==> src/rtl/display_pkg.sv <==
// Shared glyph constants, BCD-to-segment lookup and converter state type for
// the multiplexed 7-segment display driver.
package display_pkg;

  // Glyphs are stored active-low in {g,f,e,d,c,b,a} order.
  localparam logic [6:0] SEG_0     = 7'b1000000;
  localparam logic [6:0] SEG_1     = 7'b1111001;
  localparam logic [6:0] SEG_2     = 7'b0100100;
  localparam logic [6:0] SEG_3     = 7'b0110000;
  localparam logic [6:0] SEG_4     = 7'b0011001;
  localparam logic [6:0] SEG_5     = 7'b0010010;
  localparam logic [6:0] SEG_6     = 7'b0000010;
  localparam logic [6:0] SEG_7     = 7'b1111000;
  localparam logic [6:0] SEG_8     = 7'b0000000;
  localparam logic [6:0] SEG_9     = 7'b0011000;
  localparam logic [6:0] SEG_DASH  = 7'b0111111;
  localparam logic [6:0] SEG_BLANK = 7'b1111111;

  typedef enum logic [1:0] {
    CONV_IDLE   = 2'd0,
    CONV_SHIFT  = 2'd1,
    CONV_COMMIT = 2'd2
  } conv_state_t;

  function automatic logic [6:0] bcd_to_seg(input logic [3:0] digit);
    logic [6:0] glyph;
    case (digit)
      4'd0:    glyph = SEG_0;
      4'd1:    glyph = SEG_1;
      4'd2:    glyph = SEG_2;
      4'd3:    glyph = SEG_3;
      4'd4:    glyph = SEG_4;
      4'd5:    glyph = SEG_5;
      4'd6:    glyph = SEG_6;
      4'd7:    glyph = SEG_7;
      4'd8:    glyph = SEG_8;
      4'd9:    glyph = SEG_9;
      default: glyph = SEG_BLANK;
    endcase
    return glyph;
  endfunction

  function automatic logic [63:0] pow10(input int n);
    logic [63:0] result;
    result = 64'd1;
    for (int i = 0; i < n; i++) begin
      result = result * 64'd10;
    end
    return result;
  endfunction

endpackage

==> src/rtl/bin2bcd_seq.sv <==
// Sequential shift-add-3 binary to BCD converter; the visible BCD value and
// overflow flag change only on the commit cycle.
module bin2bcd_seq
  import display_pkg::*;
#(
  parameter int VALUE_W    = 9,
  parameter int NUM_DIGITS = 2
) (
  input  logic                    clk,
  input  logic                    reset,
  input  logic [VALUE_W-1:0]      value,
  input  logic                    load,
  output logic                    busy,
  output logic                    overflow,
  output logic [4*NUM_DIGITS-1:0] disp_bcd
);

  localparam int BW = 4 * NUM_DIGITS;
  localparam int CW = $clog2(VALUE_W + 1);
  localparam logic [CW-1:0] LAST_SHIFT = CW'(VALUE_W - 1);
  localparam logic [63:0]   OVF_LIMIT  = pow10(NUM_DIGITS);

  conv_state_t       state_r;
  conv_state_t       state_nxt_s;
  logic              capture_s;
  logic              shift_s;
  logic              commit_s;
  logic [VALUE_W-1:0] bin_r;
  logic [BW-1:0]     bcd_r;
  logic [BW-1:0]     adj_s;
  logic [CW-1:0]     cnt_r;
  logic              ovf_pend_r;
  logic              busy_r;
  logic              overflow_r;
  logic [BW-1:0]     disp_bcd_r;

  // Converter state register and registered busy flag.
  always_ff @(posedge clk or negedge reset) begin
    if (!reset) begin
      state_r <= CONV_IDLE;
      busy_r  <= 1'b0;
    end else begin
      state_r <= state_nxt_s;
      busy_r  <= (state_nxt_s != CONV_IDLE);
    end
  end

  // Next-state decode and datapath strobes.
  always_comb begin
    state_nxt_s = state_r;
    capture_s   = 1'b0;
    shift_s     = 1'b0;
    commit_s    = 1'b0;
    case (state_r)
      CONV_IDLE: begin
        if (load) begin
          capture_s   = 1'b1;
          state_nxt_s = CONV_SHIFT;
        end else begin
          state_nxt_s = CONV_IDLE;
        end
      end
      CONV_SHIFT: begin
        shift_s = 1'b1;
        if (cnt_r == LAST_SHIFT) begin
          state_nxt_s = CONV_COMMIT;
        end else begin
          state_nxt_s = CONV_SHIFT;
        end
      end
      CONV_COMMIT: begin
        commit_s    = 1'b1;
        state_nxt_s = CONV_IDLE;
      end
      default: begin
        state_nxt_s = CONV_IDLE;
      end
    endcase
  end

  // Add-3 correction applied to every working nibble before the shift.
  always_comb begin
    adj_s = bcd_r;
    for (int i = 0; i < NUM_DIGITS; i++) begin
      if (bcd_r[i*4 +: 4] >= 4'd5) begin
        adj_s[i*4 +: 4] = bcd_r[i*4 +: 4] + 4'd3;
      end else begin
        adj_s[i*4 +: 4] = bcd_r[i*4 +: 4];
      end
    end
  end

  // Working shift register; the carry out of the top nibble is dropped.
  always_ff @(posedge clk or negedge reset) begin
    if (!reset) begin
      bin_r      <= '0;
      bcd_r      <= '0;
      cnt_r      <= '0;
      ovf_pend_r <= 1'b0;
    end else if (capture_s) begin
      bin_r      <= value;
      bcd_r      <= '0;
      cnt_r      <= '0;
      ovf_pend_r <= (64'(value) >= OVF_LIMIT);
    end else if (shift_s) begin
      {bcd_r, bin_r} <= {adj_s[BW-2:0], bin_r, 1'b0};
      cnt_r          <= cnt_r + CW'(1);
    end else begin
      bin_r <= bin_r;
    end
  end

  // Displayed value and overflow flag, updated only on commit.
  always_ff @(posedge clk or negedge reset) begin
    if (!reset) begin
      disp_bcd_r <= '0;
      overflow_r <= 1'b0;
    end else if (commit_s) begin
      disp_bcd_r <= bcd_r;
      overflow_r <= ovf_pend_r;
    end else begin
      disp_bcd_r <= disp_bcd_r;
    end
  end

  assign busy     = busy_r;
  assign overflow = overflow_r;
  assign disp_bcd = disp_bcd_r;

endmodule

==> src/rtl/multi_digit_display.sv <==
// Multiplexed 7-segment driver: converts a loaded binary value to BCD and
// scans the digits with a blanking gap at the start of every dwell.
module multi_digit_display
  import display_pkg::*;
#(
  parameter int NUM_DIGITS       = 2,
  parameter int VALUE_W          = 9,
  parameter int DWELL_CYCLES     = 32768,
  parameter int BLANK_CYCLES     = 64,
  parameter int BLANK_LEADING    = 1,
  parameter int SEG_ACTIVE_LOW   = 1,
  parameter int DIGIT_ACTIVE_LOW = 1
) (
  input  logic                  clk,
  input  logic                  reset,
  input  logic [VALUE_W-1:0]    value,
  input  logic                  load,
  output logic                  busy,
  output logic                  overflow,
  output logic [NUM_DIGITS-1:0] digit_en,
  output logic [6:0]            seg
);

  localparam int DW = (DWELL_CYCLES > 1) ? $clog2(DWELL_CYCLES) : 1;
  localparam int SW = (NUM_DIGITS > 1) ? $clog2(NUM_DIGITS) : 1;
  localparam logic [DW-1:0] DWELL_LAST = DW'(DWELL_CYCLES - 1);
  localparam logic [DW-1:0] BLANK_END  = DW'(BLANK_CYCLES);
  localparam logic [SW-1:0] SCAN_LAST  = SW'(NUM_DIGITS - 1);
  localparam logic [6:0]    SEG_OFF    = (SEG_ACTIVE_LOW != 0) ? 7'b1111111 : 7'b0000000;
  localparam logic [NUM_DIGITS-1:0] DIGIT_OFF =
    (DIGIT_ACTIVE_LOW != 0) ? {NUM_DIGITS{1'b1}} : {NUM_DIGITS{1'b0}};

  logic [4*NUM_DIGITS-1:0] disp_bcd_s;
  logic                    overflow_s;
  logic [DW-1:0]           dwell_cnt_r;
  logic [SW-1:0]           scan_idx_r;
  logic [3:0]              nibble_s;
  logic                    upper_zero_s;
  logic [6:0]              glyph_s;
  logic [NUM_DIGITS-1:0]   sel_s;
  logic [6:0]              seg_r;
  logic [NUM_DIGITS-1:0]   digit_en_r;

  bin2bcd_seq #(
    .VALUE_W    (VALUE_W),
    .NUM_DIGITS (NUM_DIGITS)
  ) u_bin2bcd (
    .clk      (clk),
    .reset    (reset),
    .value    (value),
    .load     (load),
    .busy     (busy),
    .overflow (overflow_s),
    .disp_bcd (disp_bcd_s)
  );

  // Dwell timer and scanned digit index.
  always_ff @(posedge clk or negedge reset) begin
    if (!reset) begin
      dwell_cnt_r <= '0;
      scan_idx_r  <= '0;
    end else if (dwell_cnt_r == DWELL_LAST) begin
      dwell_cnt_r <= '0;
      if (scan_idx_r == SCAN_LAST) begin
        scan_idx_r <= '0;
      end else begin
        scan_idx_r <= scan_idx_r + SW'(1);
      end
    end else begin
      dwell_cnt_r <= dwell_cnt_r + DW'(1);
    end
  end

  // Glyph for the scanned digit, including dash and leading-zero blanking.
  always_comb begin
    nibble_s     = 4'd0;
    upper_zero_s = 1'b1;
    glyph_s      = SEG_BLANK;
    for (int i = 0; i < NUM_DIGITS; i++) begin
      if (i == int'(scan_idx_r)) begin
        nibble_s = disp_bcd_s[i*4 +: 4];
      end else begin
        nibble_s = nibble_s;
      end
      if ((i >= int'(scan_idx_r)) && (disp_bcd_s[i*4 +: 4] != 4'd0)) begin
        upper_zero_s = 1'b0;
      end else begin
        upper_zero_s = upper_zero_s;
      end
    end
    if (overflow_s) begin
      glyph_s = SEG_DASH;
    end else if ((BLANK_LEADING != 0) && (scan_idx_r != SW'(0)) && upper_zero_s) begin
      glyph_s = SEG_BLANK;
    end else begin
      glyph_s = bcd_to_seg(nibble_s);
    end
  end

  // One-hot digit select, suppressed during the anti-ghosting gap.
  always_comb begin
    sel_s = {NUM_DIGITS{1'b0}};
    for (int i = 0; i < NUM_DIGITS; i++) begin
      if ((i == int'(scan_idx_r)) && (dwell_cnt_r >= BLANK_END)) begin
        sel_s[i] = 1'b1;
      end else begin
        sel_s[i] = 1'b0;
      end
    end
  end

  // Output registers; board polarity is applied only here.
  always_ff @(posedge clk or negedge reset) begin
    if (!reset) begin
      seg_r      <= SEG_OFF;
      digit_en_r <= DIGIT_OFF;
    end else begin
      seg_r      <= (SEG_ACTIVE_LOW != 0) ? glyph_s : ~glyph_s;
      digit_en_r <= (DIGIT_ACTIVE_LOW != 0) ? ~sel_s : sel_s;
    end
  end

  assign overflow = overflow_s;
  assign seg      = seg_r;
  assign digit_en = digit_en_r;

endmodule

==> config.mk <==
export PLATFORM = ihp-sg13g2
export DESIGN_NAME = multi_digit_display
export DESIGN_NICKNAME = d
export VERILOG_FILES = /design/src/rtl/display_pkg.sv /design/src/rtl/bin2bcd_seq.sv /design/src/rtl/multi_digit_display.sv
export SDC_FILE = /design/constraint.sdc
export NUM_CORES = 1
export LEC_CHECK = 0
export ABC_AREA = 1
export BUFFER_PORTS_ARGS = -buffer_cell sg13g2_buf_4
export CORE_MARGIN = 25
export CORE_UTILIZATION = 55
export CTS_BUF_LIST = sg13g2_buf_16
export DETAILED_ROUTE_END_ITERATION = 6
export MAX_ROUTING_LAYER = Metal4
export PLACE_DENSITY_LB_ADDON = 0.08
export SLEW_MARGIN = 25
export SYNTH_ARGS = -nofsm -noshare
export SYNTH_HDL_FRONTEND = slang
export SYNTH_SLANG_ARGS = --single-unit
export TNS_END_PERCENT = 30
==> constraint.sdc <==
create_clock -name clk -period 1.8 [get_ports clk]
set_input_delay 0.45 -clock clk [delete_from_list [all_inputs] [get_ports clk]]
set_output_delay 0.45 -clock clk [all_outputs]
set_load 0.05 [all_outputs]
==> ihp-sg13g2_excerpts/config.mk <==
# Some lines of ihp-sg13g2/config.mk
# The design's config.mk overrides what is set with ?=.
export DONT_USE_CELLS += \
sg13g2_lgcp_1 \
sg13g2_sighold \
sg13g2_slgcp_1 \
sg13g2_dfrbp_2
export IO_PLACER_V ?= Metal2
export IO_PLACER_H ?= Metal3
export MIN_ROUTING_LAYER    ?= Metal2
export MAX_ROUTING_LAYER    ?= Metal5
==> ihp-sg13g2_excerpts/tech.lef <==
# Some lines of ihp-sg13g2/lef/sg13g2_tech.lef
LAYER Metal1
  TYPE ROUTING ;
  DIRECTION HORIZONTAL ;
  PITCH 0.42 ;
  WIDTH 0.16 ;
END Metal1
LAYER Metal2
  TYPE ROUTING ;
  DIRECTION VERTICAL ;
  PITCH 0.48 ;
  WIDTH 0.20 ;
END Metal2
LAYER Metal3
  TYPE ROUTING ;
  DIRECTION HORIZONTAL ;
  PITCH 0.42 ;
  WIDTH 0.20 ;
END Metal3
LAYER Metal4
  TYPE ROUTING ;
  DIRECTION VERTICAL ;
  PITCH 0.48 ;
  WIDTH 0.20 ;
END Metal4
LAYER Metal5
  TYPE ROUTING ;
  DIRECTION HORIZONTAL ;
  PITCH 0.42 ;
  WIDTH 0.20 ;
END Metal5
# Some lines of ihp-sg13g2/lef/sg13g2_stdcell.lef
SITE CoreSite
  CLASS CORE ;
  SIZE 0.48 BY 3.78 ;
END CoreSite
==> ihp-sg13g2_excerpts/setRC.tcl <==
# Some lines of ihp-sg13g2/setRC.tcl
# Resistance in kohm and capacitance in pF, per um of wire. Final timing uses extracted values instead.
set_layer_rc -layer Metal2 -resistance 2.53519E-03 -capacitance 1.69121E-04
set_layer_rc -layer Metal3 -resistance 1.54329E-03 -capacitance 1.82832E-04
set_layer_rc -layer Metal4 -resistance 6.31424E-04 -capacitance 1.66454E-04
set_layer_rc -layer Metal5 -resistance 6.84051E-04 -capacitance 8.57431E-05
set_wire_rc -signal -resistance 2.07259E-03 -capacitance 1.73072E-04
set_wire_rc -clock -resistance 2.48603E-03 -capacitance 1.44812E-04
==> ihp-sg13g2_excerpts/cells.lib <==
/* Parts of the Liberty data used for synthesis and timing (excerpt, values as in the source).
   Cells: for some kinds of gate, the type with the most total area after synthesis of run 1. It
   also covers part of the worst setup path after synthesis of run 1. Some of that path's arcs have
   their delay table, with only the index points near the path's slews and loads. Other cells,
   attributes and tables are omitted. */
/* ihp-sg13g2/lib/sg13g2_stdcell_typ_1p20V_25C.lib */
library (sg13g2_stdcell_typ_1p20V_25C) {
  delay_model : table_lookup;
  capacitive_load_unit (1,pf);
  leakage_power_unit : "1pW";
  time_unit : "1ns";
  voltage_unit : "1V";
  nom_temperature : 25;
  nom_voltage : 1.2;
  operating_conditions (sg13g2_stdcell_typ_1p20V_25C) {
    process : 1;
    temperature : 25;
    voltage : 1.2;
  }
  lu_table_template (TIMING_DELAY_7x7ds1) {
    variable_1 : input_net_transition;
    variable_2 : total_output_net_capacitance;
  }
  cell (sg13g2_dfrbpq_1) {
    area : 48.9888;
    cell_leakage_power : 510.516;
    pin (Q) {
      direction : "output";
      function : "IQ";
      max_capacitance : 0.3;
      timing () {
        related_pin : "CLK";
        timing_sense : non_unate;
        timing_type : rising_edge;
        cell_rise (TIMING_DELAY_7x7ds1) {
          index_1 ("0.0186, 0.0966");
          index_2 ("0.001, 0.0234");
          values ( \
            "0.156312, 0.221556", \
            "0.193883, 0.259702" \
          );
        }
      }
    }
    pin (CLK) {
      direction : "input";
      capacitance : 0.00276968;
    }
    pin (D) {
      direction : "input";
      capacitance : 0.00141962;
    }
    pin (RESET_B) {
      direction : "input";
      capacitance : 0.00508666;
    }
    ff (IQ,IQN) {
      clear : "RESET_B'";
      clocked_on : "CLK";
      next_state : "D";
    }
  }
  cell (sg13g2_inv_1) {
    area : 5.4432;
    cell_leakage_power : 63.0032;
    pin (Y) {
      direction : "output";
      function : "!(A)";
      max_capacitance : 0.3;
    }
    pin (A) {
      direction : "input";
      capacitance : 0.00286745;
    }
  }
  cell (sg13g2_nand2_1) {
    area : 7.2576;
    cell_leakage_power : 81.2456;
    pin (Y) {
      direction : "output";
      function : "!(A*B)";
      max_capacitance : 0.3;
      timing () {
        related_pin : "B";
        timing_sense : negative_unate;
        timing_type : combinational;
        cell_rise (TIMING_DELAY_7x7ds1) {
          index_1 ("0.0186, 0.0966");
          index_2 ("0.001, 0.0234, 0.039");
          values ( \
            "0.0264791, 0.090237, 0.133536", \
            "0.0522366, 0.133473, 0.178013" \
          );
        }
      }
    }
    pin (A) {
      direction : "input";
      capacitance : 0.00288593;
    }
    pin (B) {
      direction : "input";
      capacitance : 0.00297812;
    }
  }
  cell (sg13g2_nand2_2) {
    area : 10.8864;
    pin (Y) {
      direction : "output";
      function : "!(A*B)";
      max_capacitance : 0.6;
      timing () {
        related_pin : "B";
        timing_sense : negative_unate;
        timing_type : combinational;
        cell_fall (TIMING_DELAY_7x7ds1) {
          index_1 ("0.0186, 0.0966, 0.174");
          index_2 ("0.001, 0.0468");
          values ( \
            "0.0335398, 0.133185", \
            "0.0573555, 0.170153", \
            "0.0707263, 0.201703" \
          );
        }
      }
    }
    pin (A) {
      direction : "input";
      capacitance : 0.00559162;
    }
    pin (B) {
      direction : "input";
      capacitance : 0.00571313;
    }
  }
  cell (sg13g2_nand3_1) {
    area : 9.072;
    pin (Y) {
      direction : "output";
      function : "!(A*B*C)";
      max_capacitance : 0.3;
      timing () {
        related_pin : "A";
        timing_sense : negative_unate;
        timing_type : combinational;
        cell_fall (TIMING_DELAY_7x7ds1) {
          index_1 ("0.0186, 0.0966, 0.174");
          index_2 ("0.001, 0.0234");
          values ( \
            "0.0439296, 0.180243", \
            "0.0694206, 0.217081", \
            "0.0856332, 0.252329" \
          );
        }
      }
    }
    pin (A) {
      direction : "input";
      capacitance : 0.00287977;
    }
    pin (B) {
      direction : "input";
      capacitance : 0.00300949;
    }
    pin (C) {
      direction : "input";
      capacitance : 0.00297917;
    }
  }
  cell (sg13g2_nand4_1) {
    area : 10.8864;
    pin (Y) {
      direction : "output";
      function : "!(A*B*C*D)";
      max_capacitance : 0.3;
      timing () {
        related_pin : "A";
        timing_sense : negative_unate;
        timing_type : combinational;
        cell_fall (TIMING_DELAY_7x7ds1) {
          index_1 ("0.0186, 0.0966, 0.174");
          index_2 ("0.001, 0.0234");
          values ( \
            "0.0571422, 0.23621", \
            "0.0832838, 0.269501", \
            "0.101703, 0.302745" \
          );
        }
      }
    }
    pin (A) {
      direction : "input";
      capacitance : 0.00287103;
    }
    pin (B) {
      direction : "input";
      capacitance : 0.00301034;
    }
    pin (C) {
      direction : "input";
      capacitance : 0.00302907;
    }
    pin (D) {
      direction : "input";
      capacitance : 0.00299934;
    }
  }
  cell (sg13g2_nor3_2) {
    area : 16.3296;
    pin (Y) {
      direction : "output";
      function : "!(A+B+C)";
      max_capacitance : 0.6;
      timing () {
        related_pin : "C";
        timing_sense : negative_unate;
        timing_type : combinational;
        cell_rise (TIMING_DELAY_7x7ds1) {
          index_1 ("0.0186, 0.0966, 0.174, 0.3294, 0.6408");
          index_2 ("0.001, 0.0468, 0.078");
          values ( \
            "0.0462979, 0.253526, 0.390759", \
            "0.0695274, 0.282839, 0.420789", \
            "0.0837911, 0.313448, 0.451341", \
            "0.103388, 0.372808, 0.514885", \
            "0.131708, 0.469908, 0.631673" \
          );
        }
      }
    }
    pin (A) {
      direction : "input";
      capacitance : 0.00575969;
    }
    pin (B) {
      direction : "input";
      capacitance : 0.0057518;
    }
    pin (C) {
      direction : "input";
      capacitance : 0.00557185;
    }
  }
  cell (sg13g2_o21ai_1) {
    area : 9.072;
    cell_leakage_power : 126.64;
    pin (Y) {
      direction : "output";
      function : "!((A1+A2)*B1)";
      max_capacitance : 0.3;
    }
    pin (A1) {
      direction : "input";
      capacitance : 0.00337155;
    }
    pin (A2) {
      direction : "input";
      capacitance : 0.0033406;
    }
    pin (B1) {
      direction : "input";
      capacitance : 0.00320963;
    }
  }
}
; ---- After elaboration in Yosys (flattened, before gate mapping)
; Memory sizes are Yosys's and may differ from the RTL's.
; Cells that the tools add are included.
[classes]
add_sub_neg = 5
n_mul = 0
div_mod_pow = 0
magnitude_cmp = 5
eq_ne = 4
n_shift = 0
n_mux = 24
bitwise = 2
reduce_logical = 9
[op_table]
columns = cell, n
row1 = two-way mux 9 bit, 2
row2 = two-way mux 4 bit, 4
row3 = two-way mux 8 bit, 2
row4 = adder 15 x 1 -> 15 bit (second input constant), 1
row5 = == test 15 bit (second input constant), 1
row6 = greater-or-equal comparator 15 x 7 -> 1 bit (second input constant), 1
row7 = two-way mux 15 bit, 1
row8 = two-way mux 7 bit, 2
row9 = two-way mux 1 bit, 10
row10 = greater-or-equal comparator 9 x 7 -> 1 bit (second input constant), 1
row11 = greater-or-equal comparator 4 x 3 -> 1 bit (second input constant), 2
row12 = nonzero test 4 bit, 2
row13 = adder 4 x 1 -> 4 bit (second input constant), 1
row14 = adder 4 x 2 -> 4 bit (second input constant), 1
row15 = == test 4 bit (second input constant), 1
row16 = logical AND 1 bit, 4
row17 = one-hot mux 2 bit (2 select lines), 1
row18 = nonzero test 2 bit, 2
row19 = adder 3 x 2 -> 3 bit (second input constant), 1
row20 = two-way mux 3 bit, 1
row21 = == test 2 x 1 -> 1 bit (second input constant), 1
row22 = == test 2 bit (second input constant), 1
row23 = logical NOT 2 bit, 1
row24 = two-way mux 2 bit, 1
row25 = other kinds (4), 4
[totals]
reg_bits = 59
latch_bits = 0
mem_bits_rw = 0
rom_bits = 112
input_bits = 12
out_inout_bits = 11
elab_cells = 62
mem_count = 1
[mem_list]
columns = name, depth, width, rd, rd_ports_with_merged_regs, wr, line_no
row1 = (no name shown), 16, 7, 1, 0, 0, display_pkg.sv:27  ; case (digit)

; ---- Longest topological paths before layout
; Gate-level depths: netlist of run 1.
[logic_depth]
ltp_word = 7
depth_mapped = 9
ltp_nobuf = 9

; ---- By module
; From an unflattened synthesis of run 1, not the netlist that was laid out.
[unflattened]
hier_cells = 286
area_unflattened_um2 = 4847.8
[by_module_without_submodules]
columns = module, n_inst, cells_per_inst, area_each_um2, seq_area_each_um2
row1 = bin2bcd_seq, 1, 160, 2763.0, 1665.6
row2 = multi_digit_display, 1, 126, 2084.7, 1224.7

; ---- Least setup slack after synthesis of run 1
; OpenSTA, ideal clock, no wires.
[synth_path]
kind = reg2reg
startpoint = reg dwell_cnt_r[0]
endpoint = reg scan_idx_r
arrival_ps = 1248
slack_ps = 433
stages_incl_launch_ff = 9
synth_period_minus_slack_ps = 1367
path_cell_list = dfrbpq_1 -> nand2_2 -> nor3_2 -> nand4_1 -> nor3_2 -> nand4_1 -> nor3_2 -> nand3_1 -> nand2_1
[synth_via]
elab_chain_len = 1
[synth_lines]
columns = element, line_no
row1 = "start, declared", multi_digit_display.sv:35  ; logic [DW-1:0] dwell_cnt_r;
row2 = "start signal, assigned", multi_digit_display.sv:70  ; dwell_cnt_r <= dwell_cnt_r + DW'(1);
row3 = == test 15 bit, multi_digit_display.sv:62  ; end else if (dwell_cnt_r == DWELL_LAST) begin
row4 = "end signal, assigned", multi_digit_display.sv:67  ; scan_idx_r <= scan_idx_r + SW'(1);
row5 = "end, declared", multi_digit_display.sv:36  ; logic [SW-1:0] scan_idx_r;
; No other way between the ends.
; A chain may end at the register's enable or synchronous reset.

; ---- Final worst setup path of run 1
; Ends and elaborated chain as after synthesis.

; ---- The excerpt's cells in the synthesized netlist of run 1
[synth_cell_usage]
columns = cell_type, n, area_um2
row1 = dfrbpq_1, 59, 2890.3
row2 = inv_1, 55, 299.4
row3 = o21ai_1, 27, 244.9
row4 = nand2_1, 31, 225.0
row5 = nand3_1, 10, 90.7
row6 = nor3_2, 4, 65.3
row7 = nand4_1, 3, 32.7
row8 = nand2_2, 1, 10.9
row9 = other types (14), 95, 919.5
row10 = total, 285, 4778.8

; ---- Slew, load and delay along the worst setup path after synthesis of run 1
; OpenSTA, ideal clock, no wires.
[synth_launch]
kind = reg2reg
launch_clock_arrival_ns = 0.0000
[synth_arcs]
columns = cell_type, arc, edges, input_transition_ns, load_pF, arc_delay_ns, out_arrival_ns
row1 = dfrbpq_1, CLK to Q, rise to rise, 0.0000, 0.0141, 0.1854, 0.1854
row2 = nand2_2, B to Y, rise to fall, 0.0674, 0.0136, 0.0782, 0.2636
row3 = nor3_2, C to Y, fall to rise, 0.0582, 0.0170, 0.1317, 0.3952
row4 = nand4_1, A to Y, rise to fall, 0.1450, 0.0136, 0.2050, 0.6002
row5 = nor3_2, C to Y, fall to rise, 0.1943, 0.0170, 0.1685, 0.7687
row6 = nand4_1, A to Y, rise to fall, 0.1621, 0.0133, 0.2081, 0.9768
row7 = nor3_2, C to Y, fall to rise, 0.1936, 0.0111, 0.1382, 1.1151
row8 = nand3_1, A to Y, rise to fall, 0.1288, 0.0029, 0.0891, 1.2041
row9 = nand2_1, B to Y, fall to rise, 0.0675, 0.0014, 0.0440, 1.2481
[synth_path_end]
arrival_ns = 1.2481
required_time_ns = 1.6812
slack_ns = 0.4331

==> results.tsv, run 1 <==
metric	value	unit
commonest non-fill, non-tap cell in the layout	inv_1	
gr usage total	7.11	%
Detail Placement HPWL	5.04	mm
DIE HEIGHT	143	um
Avg Vias per Cell	5.63	
die area	20500	um^2
post-CTS setup buffer count	0	
Max Clock Skew	0.00763	ns
final period utilization	90.2	%
Static Leak	198	nW
I/O Pins	23	
crit-path leading delay family	simple AND/OR/NAND/NOR gates	
share of cells above drive strength 1	12.7	%
clock insertion delay at the later pin of the skew report	0.21	ns
drt drc	0	
critical path arrival	1.71	ns
DRT Pass-1 Iters	4	
failing checks	fanout limit	
Distinct cells, synth	22	
Crit Path Class	reg2reg	
Sinks on Clock Net	59	
Synth Net Count	297	
Worst Setup Start Kind	register	
Worst slew margin	90.3	%
final setup vio count	0	
power per cell area	873	nW/um^2
most frequent cells in the layout	60 x inv_1, 59 x dfrbpq_1, 31 x nand2_1	
MaxCap Viol Count	0	
Worst VDD drop	9.31	mV
Yosys reg bits	59	
required time of the critical path	1.89	ns
Port Buf Inserts	22	
r2r startpoint	dwell_cnt_r[0]	
final WL	6.84	mm
synth warn	1	
CTS root buffer	buf_16	
initial DRC count	131	
CTS tree	built	
status	complete, but fails checks	
cell area after synthesis	4780	um^2
ant diodes	0	
Die X	143	um
Syn Area/Cell	16.8	um^2
routed len/inst	19.7	um
pin count of the biggest net entering global routing	17	
vias in the first global route	1991	
cells after synthesis	285	
proportion of netlist area held by the largest area contributor	60.5	%
initial antenna violation count	0	
Post-CTS Resized	0	
hold_sp	dwell_cnt_r[0]	
post-synth top area cell	dfrbpq_1	
Max Slew Vio Count	0	
Num CTS Buffers	17	
antenna viol nets, final	0	
buffer depth of the longest clock path	2	
P&R area growth vs syn	26.0	%
unrepaired setup endpoints after global routing	no	
Final #Nets	356	
Total Power	5.26	mW
Slew @ Worst Pin	0.242	ns
grt ovf	0	
Starting Density	56.9	%
sequential-to-total area share from yosys stat	60.5	%
crit end category	register	
clock-pin slew on the worst setup and hold paths	0.02	ns
max-fanout violation count	1	
Final Hold Viols	0	
fin crit period	1.62	ns
Critical Path Max Stage Delay	0.25	ns
CP max-delay cell	nand4_1	
Max Clk Rate	616	MHz
worst hold path type	reg2reg	
first-pass GRT wire length	11.1	mm
H-tree levels	4	
routability cong.	0.541	
top cells by area, synth	dfrbpq_1 60%, inv_1 6.3%, o21ai_1 5.1%	
Crit. Startpoint	dwell_cnt_r[0]	
row cnt	24	
vias after detailed routing	1952	
# hold bufs at CTS	0	
cells along the critical path	nand2_2, nor3_2, nand4_1, nor3_2, nand4_1, nor2_1, nand3_1, nand2_1, nand2_1	
Tapcells	0	
Setup Total Neg Slack	0	ns
Crit Path Max Fanout	5	
core area	8400	um^2
WP buf/inv	0	
==> cell type report <==
class	count	area [um^2]
inverters	55	299
flip-flops and latches	59	2890
fillers	374	2380
repair buffers	45	486
multi-input cells	166	1550
clock inverters	5	27.2
clock buffers	17	771
==> report_power, final <==
group          switching [mW]  internal (mW)
clock                   0.476           1.37
sequential              0.123           2.31
combinational           0.613          0.373
==> layer usage <==
| layer | routed length (um) | GRT usage [%] |
|---|---|---|
| Metal3 | 2790 | 7.34 |
| Metal4 | 71 | 0 |
| Metal5 | 0 | - |
| Metal2 | 3970 | 13.9 |
==> worst reg2reg max path: stages (launching register included) <==
cell,delay [ns]
dfrbpq_1,0.20
nand2_2,0.09
nor3_2,0.16
nand4_1,0.25
nor3_2,0.20
nand4_1,0.24
nor2_1,0.14
nand3_1,0.09
nand2_1,0.07
nand2_1,0.06
==> logic make-up after synthesis <==
logic type	after synthesis	synth area share, %
compound gates	61	12.4
buf+inv	60	7.18
flops	59	60.5
xor+xnor	9	2.73
simple gates	96	17.2
==> state kept, by name, summed over array words and instances, names as in the netlist <==
signal,count
digit_en,2
dwell_cnt_r,15
scan_idx_r,1
seg,7
u_bin2bcd.bcd_r,8
u_bin2bcd.bin_r,9
u_bin2bcd.busy,1
u_bin2bcd.cnt_r,4
u_bin2bcd.disp_bcd,8
u_bin2bcd.overflow,1
u_bin2bcd.ovf_pend_r,1
u_bin2bcd.state_r,2
==> stage by stage <==
| stage | util [%] | hold slack [ns] | instances | area, um^2 | setup WS, ns |
|---|---|---|---|---|---|
| finish | 71.6 | 0.278 | 347 | 6020 | 0.176 |
| global route | 71.6 | 0.286 | 347 | 6020 | 0.0238 |
| CTS | 71.6 | 0.282 | 347 | 6020 | 0.201 |
| detailed placement | 62.1 | 0.276 | 325 | 5220 | 0.237 |
| global placement | 62.1 | 0.267 | 325 | 5220 | 0.330 |
| floorplan | - | 0.258 | 285 | 4780 | 0.433 |
==> worst paths after layout <==
kind / to / slack [ns] / cells past startpoint
hold / removal: dwell_cnt_r[0] / 0.28 / 1
hold reg to reg: dwell_cnt_r[0] / 0.28 / 1
setup / recovery: scan_idx_r / 0.18 / 9
max in group asynchronous: dwell_cnt_r[6] / 0.84 / 3
min in group asynchronous: u_bin2bcd.bin_r[4] / 0.44 / 1
setup reg to reg: scan_idx_r / 0.18 / 9
==> synth_stat cells <==
| cell | instances |
|---|---|
| nand4_1 | 3 |
| nand2_1 | 31 |
| nor2_1 | 27 |
| nand3b_1 | 3 |
| nand2_2 | 1 |
| buf_1 | 4 |
| nor2b_1 | 5 |
| a21o_1 | 5 |
| xor2_1 | 4 |
| dfrbpq_1 | 59 |
| buf_4 | 1 |
| a22oi_1 | 10 |
| nor3_1 | 5 |
| nand2b_1 | 3 |
| xnor2_1 | 5 |
| nor4_1 | 4 |
| a221oi_1 | 1 |
| o21ai_1 | 27 |
| nand3_1 | 10 |
| inv_1 | 55 |
| nor3_2 | 4 |
| a21oi_1 | 18 |
Power figures use the tool's default switching activity.
==> run 2: changes to the inputs <==
Settings changed: CELL_PAD_IN_SITES_DETAIL_PLACEMENT set to 0, CELL_PAD_IN_SITES_GLOBAL_PLACEMENT set to 1, CORE_UTILIZATION 55 to 47.
==> run 2 against run 1 <==
  * The flow still finishes with violations (fanout limit)
  * Die area rose by 11%
  * Global-route usage shrank 0.21 points
  * Sequential power about the same
  * Fmax is 3.4% higher
  * Worst setup slack improved by 0.054 ns
  * Via count fell by 0.20%
  * Highest routed layer unchanged
==> results.tsv, run 2 (synthesized netlist as in run 1, its figures left out) <==
metric	value	unit	change
status	complete, but fails checks		
failing checks	fanout limit		
hold path cells	1		unchanged
Crit Path Class	reg2reg		
critical path arrival	1.66	ns	-0.05 ns
max-fanout violation count	1		unchanged
largest registers	dwell_cnt_r: 15 flops, u_bin2bcd.bin_r: 9 flops		
Int Pwr	4.04	mW	about the same
pin count of the biggest net entering global routing	17		unchanged
required time of the critical path	1.89	ns	about the same
Post-CTS Resized	0		unchanged
MaxCap Viol Count	0		unchanged
Max Clock Skew	0.0142	ns	+0.00661 ns
Tapcells	0		unchanged
max FFs per register	15		unchanged
P&R area growth vs syn	25.4	%	
Sw Ratio	23.0	%	about the same
Hold Path End	dwell_cnt_r[2]		
grt ovf	0		unchanged
Max Slew Vio Count	0		unchanged
Crit. Startpoint	dwell_cnt_r[0]		
Worst Setup Start Kind	register		
Worst slew margin	90.5	%	+0.11 points
Reg power frac	46.3	%	about the same
buffer depth of the longest clock path	2		unchanged
Die X	151	um	+5.3%
Worst VDD drop	5.65	mV	-39%
power per cell area	876	nW/um^2	+0.35%
final period utilization	87.2	%	-3.0 points
final WL	7.20	mm	+5.4%
drt drc	0		unchanged
Top Layer Used	Metal4		
antenna viol nets, final	0		unchanged
routability cong.	0.579		+6.9%
CTS root buffer	buf_16		
core area	9860	um^2	+17%
Num CTS Buffers	17		unchanged
unrepaired setup endpoints after global routing	no		
post-CTS setup buffer count	0		unchanged
r2r startpoint	dwell_cnt_r[0]		
vias in the first global route	2125		+6.7%
DRT Metal2 WL	3.81	mm	-4.3%
share of cells above drive strength 1	13.1	%	+0.44 points
Metal3 WL	3.36	mm	+20%
clock insertion delay at the later pin of the skew report	0.22	ns	about the same
most frequent cells in the layout	60 x inv_1, 59 x dfrbpq_1, 31 x nand2_1		
Reg-to-Reg End	scan_idx_r		
gr usage total	6.91	%	-0.21 points
H-tree levels	4		unchanged
final setup vio count	0		unchanged
fin crit period	1.57	ns	-0.0537 ns
Starting Density	48.5	%	-8.4 points
Port Buf Inserts	22		unchanged
CTS tree	built		
Final Hold Viols	0		unchanged
Avg Vias per Cell	5.68		+0.96%
first-pass GRT wire length	12.5	mm	+12%
initial DRC count	68		-48%
crit end category	register		
vias after detailed routing	1948		-0.20%
Reg2Reg Depth	8		-1
Max Clk Rate	637	MHz	+3.4%
Sw Pwr	1.21	mW	-0.13%
Gate power share	18.6	%	-0.2 points
row cnt	26		+8.3%
die area	22800	um^2	+11%
clock power share	35.1	%	about the same
DIE HEIGHT	151	um	+5.3%
Slew @ Worst Pin	0.239	ns	-0.00275 ns
WL Metal4	34	um	-52%
# hold bufs at CTS	0		unchanged
ant diodes	0		unchanged
worst hold path type	reg2reg		
Setup Total Neg Slack	0	ns	unchanged
commonest non-fill, non-tap cell in the layout	inv_1		
Final #Nets	352		-1.1%
I/O Pins	23		unchanged
largest register by flop count	dwell_cnt_r		
Sinks on Clock Net	59		unchanged
DRT Pass-1 Iters	4		unchanged
fillcell total	516		+38%
Crit Path Max Fanout	5		unchanged
initial antenna violation count	0		unchanged
Total Power	5.25	mW	-0.10%
Static Leak	284	nW	+44%
R2R Setup Slk	0.23	ns	+0.05 ns
Detail Placement HPWL	5.43	mm	+7.8%
hold_sp	dwell_cnt_r[2]		
clock-pin slew on the worst setup and hold paths	0.02	ns	about the same
routed len/inst	21.0	um	+6.6%
==> run 2: worst max path at each step <==
stage	end	slack, ns	depth (start not counted)
floorplan	scan_idx_r	0.43	8
global placement	scan_idx_r	0.32	8
detailed placement	scan_idx_r	0.25	8
CTS	scan_idx_r	0.24	8
global route	scan_idx_r	0.06	8
finish	scan_idx_r	0.23	8
==> run 2: layer usage <==
| layer | vias up | track usage [%] |
|---|---|---|
| Metal1 | 1087 | - |
| Metal2 | 850 | 12.4 |
| Metal3 | 11 | 8.01 |
| Metal4 | 0 | 0 |
| Metal5 | - | - |
==> run 2: layout make-up <==
cell class | instances | area (um^2) | area share [%]
sequential | 59 | 2890 | 48.2
multi-input combinational | 166 | 1550 | 25.8
clock buffer | 17 | 771 | 12.9
timing repair buffer | 41 | 459 | 7.66
inverter | 55 | 299 | 5.00
clock inverter | 5 | 27.2 | 0.454
==> run 2: power by group through the flow <==
stage | sequential [mW] | clock [mW] | combinational (mW)
2_1_floorplan | 2.43 | 0 | 0.679
4_1_cts | 2.43 | 1.88 | 0.988
3_3_place_gp | 2.44 | 0 | 0.966
6_report | 2.43 | 1.84 | 0.977
5_1_grt | 2.46 | 1.94 | 1.12
3_5_place_dp | 2.45 | 0 | 0.982
==> run 2: critical path, cell delays in order, from the launching register on <==
cell and delay (ns):
dfrbpq_1 0.21, nand2_2 0.09, nor3_2 0.16, nand4_1 0.25, nor3_2 0.20, nand4_1 0.24
nor3_2 0.17, nand3_1 0.10, nand2_1 0.05
==> run 2: stage by stage <==
stage          setup slack [ns]  hold slack [ns]  instance area, um^2  utilization (%)  instances
2_1_floorplan             0.433            0.258                 4780                -        285
3_3_place_gp              0.322            0.269                 5190             52.7        321
3_5_place_dp              0.249            0.276                 5190             52.7        321
4_1_cts                   0.238            0.282                 5990             60.8        343
5_1_grt                  0.0616            0.295                 5990             60.8        343
6_report                  0.230            0.280                 5990             60.8        343
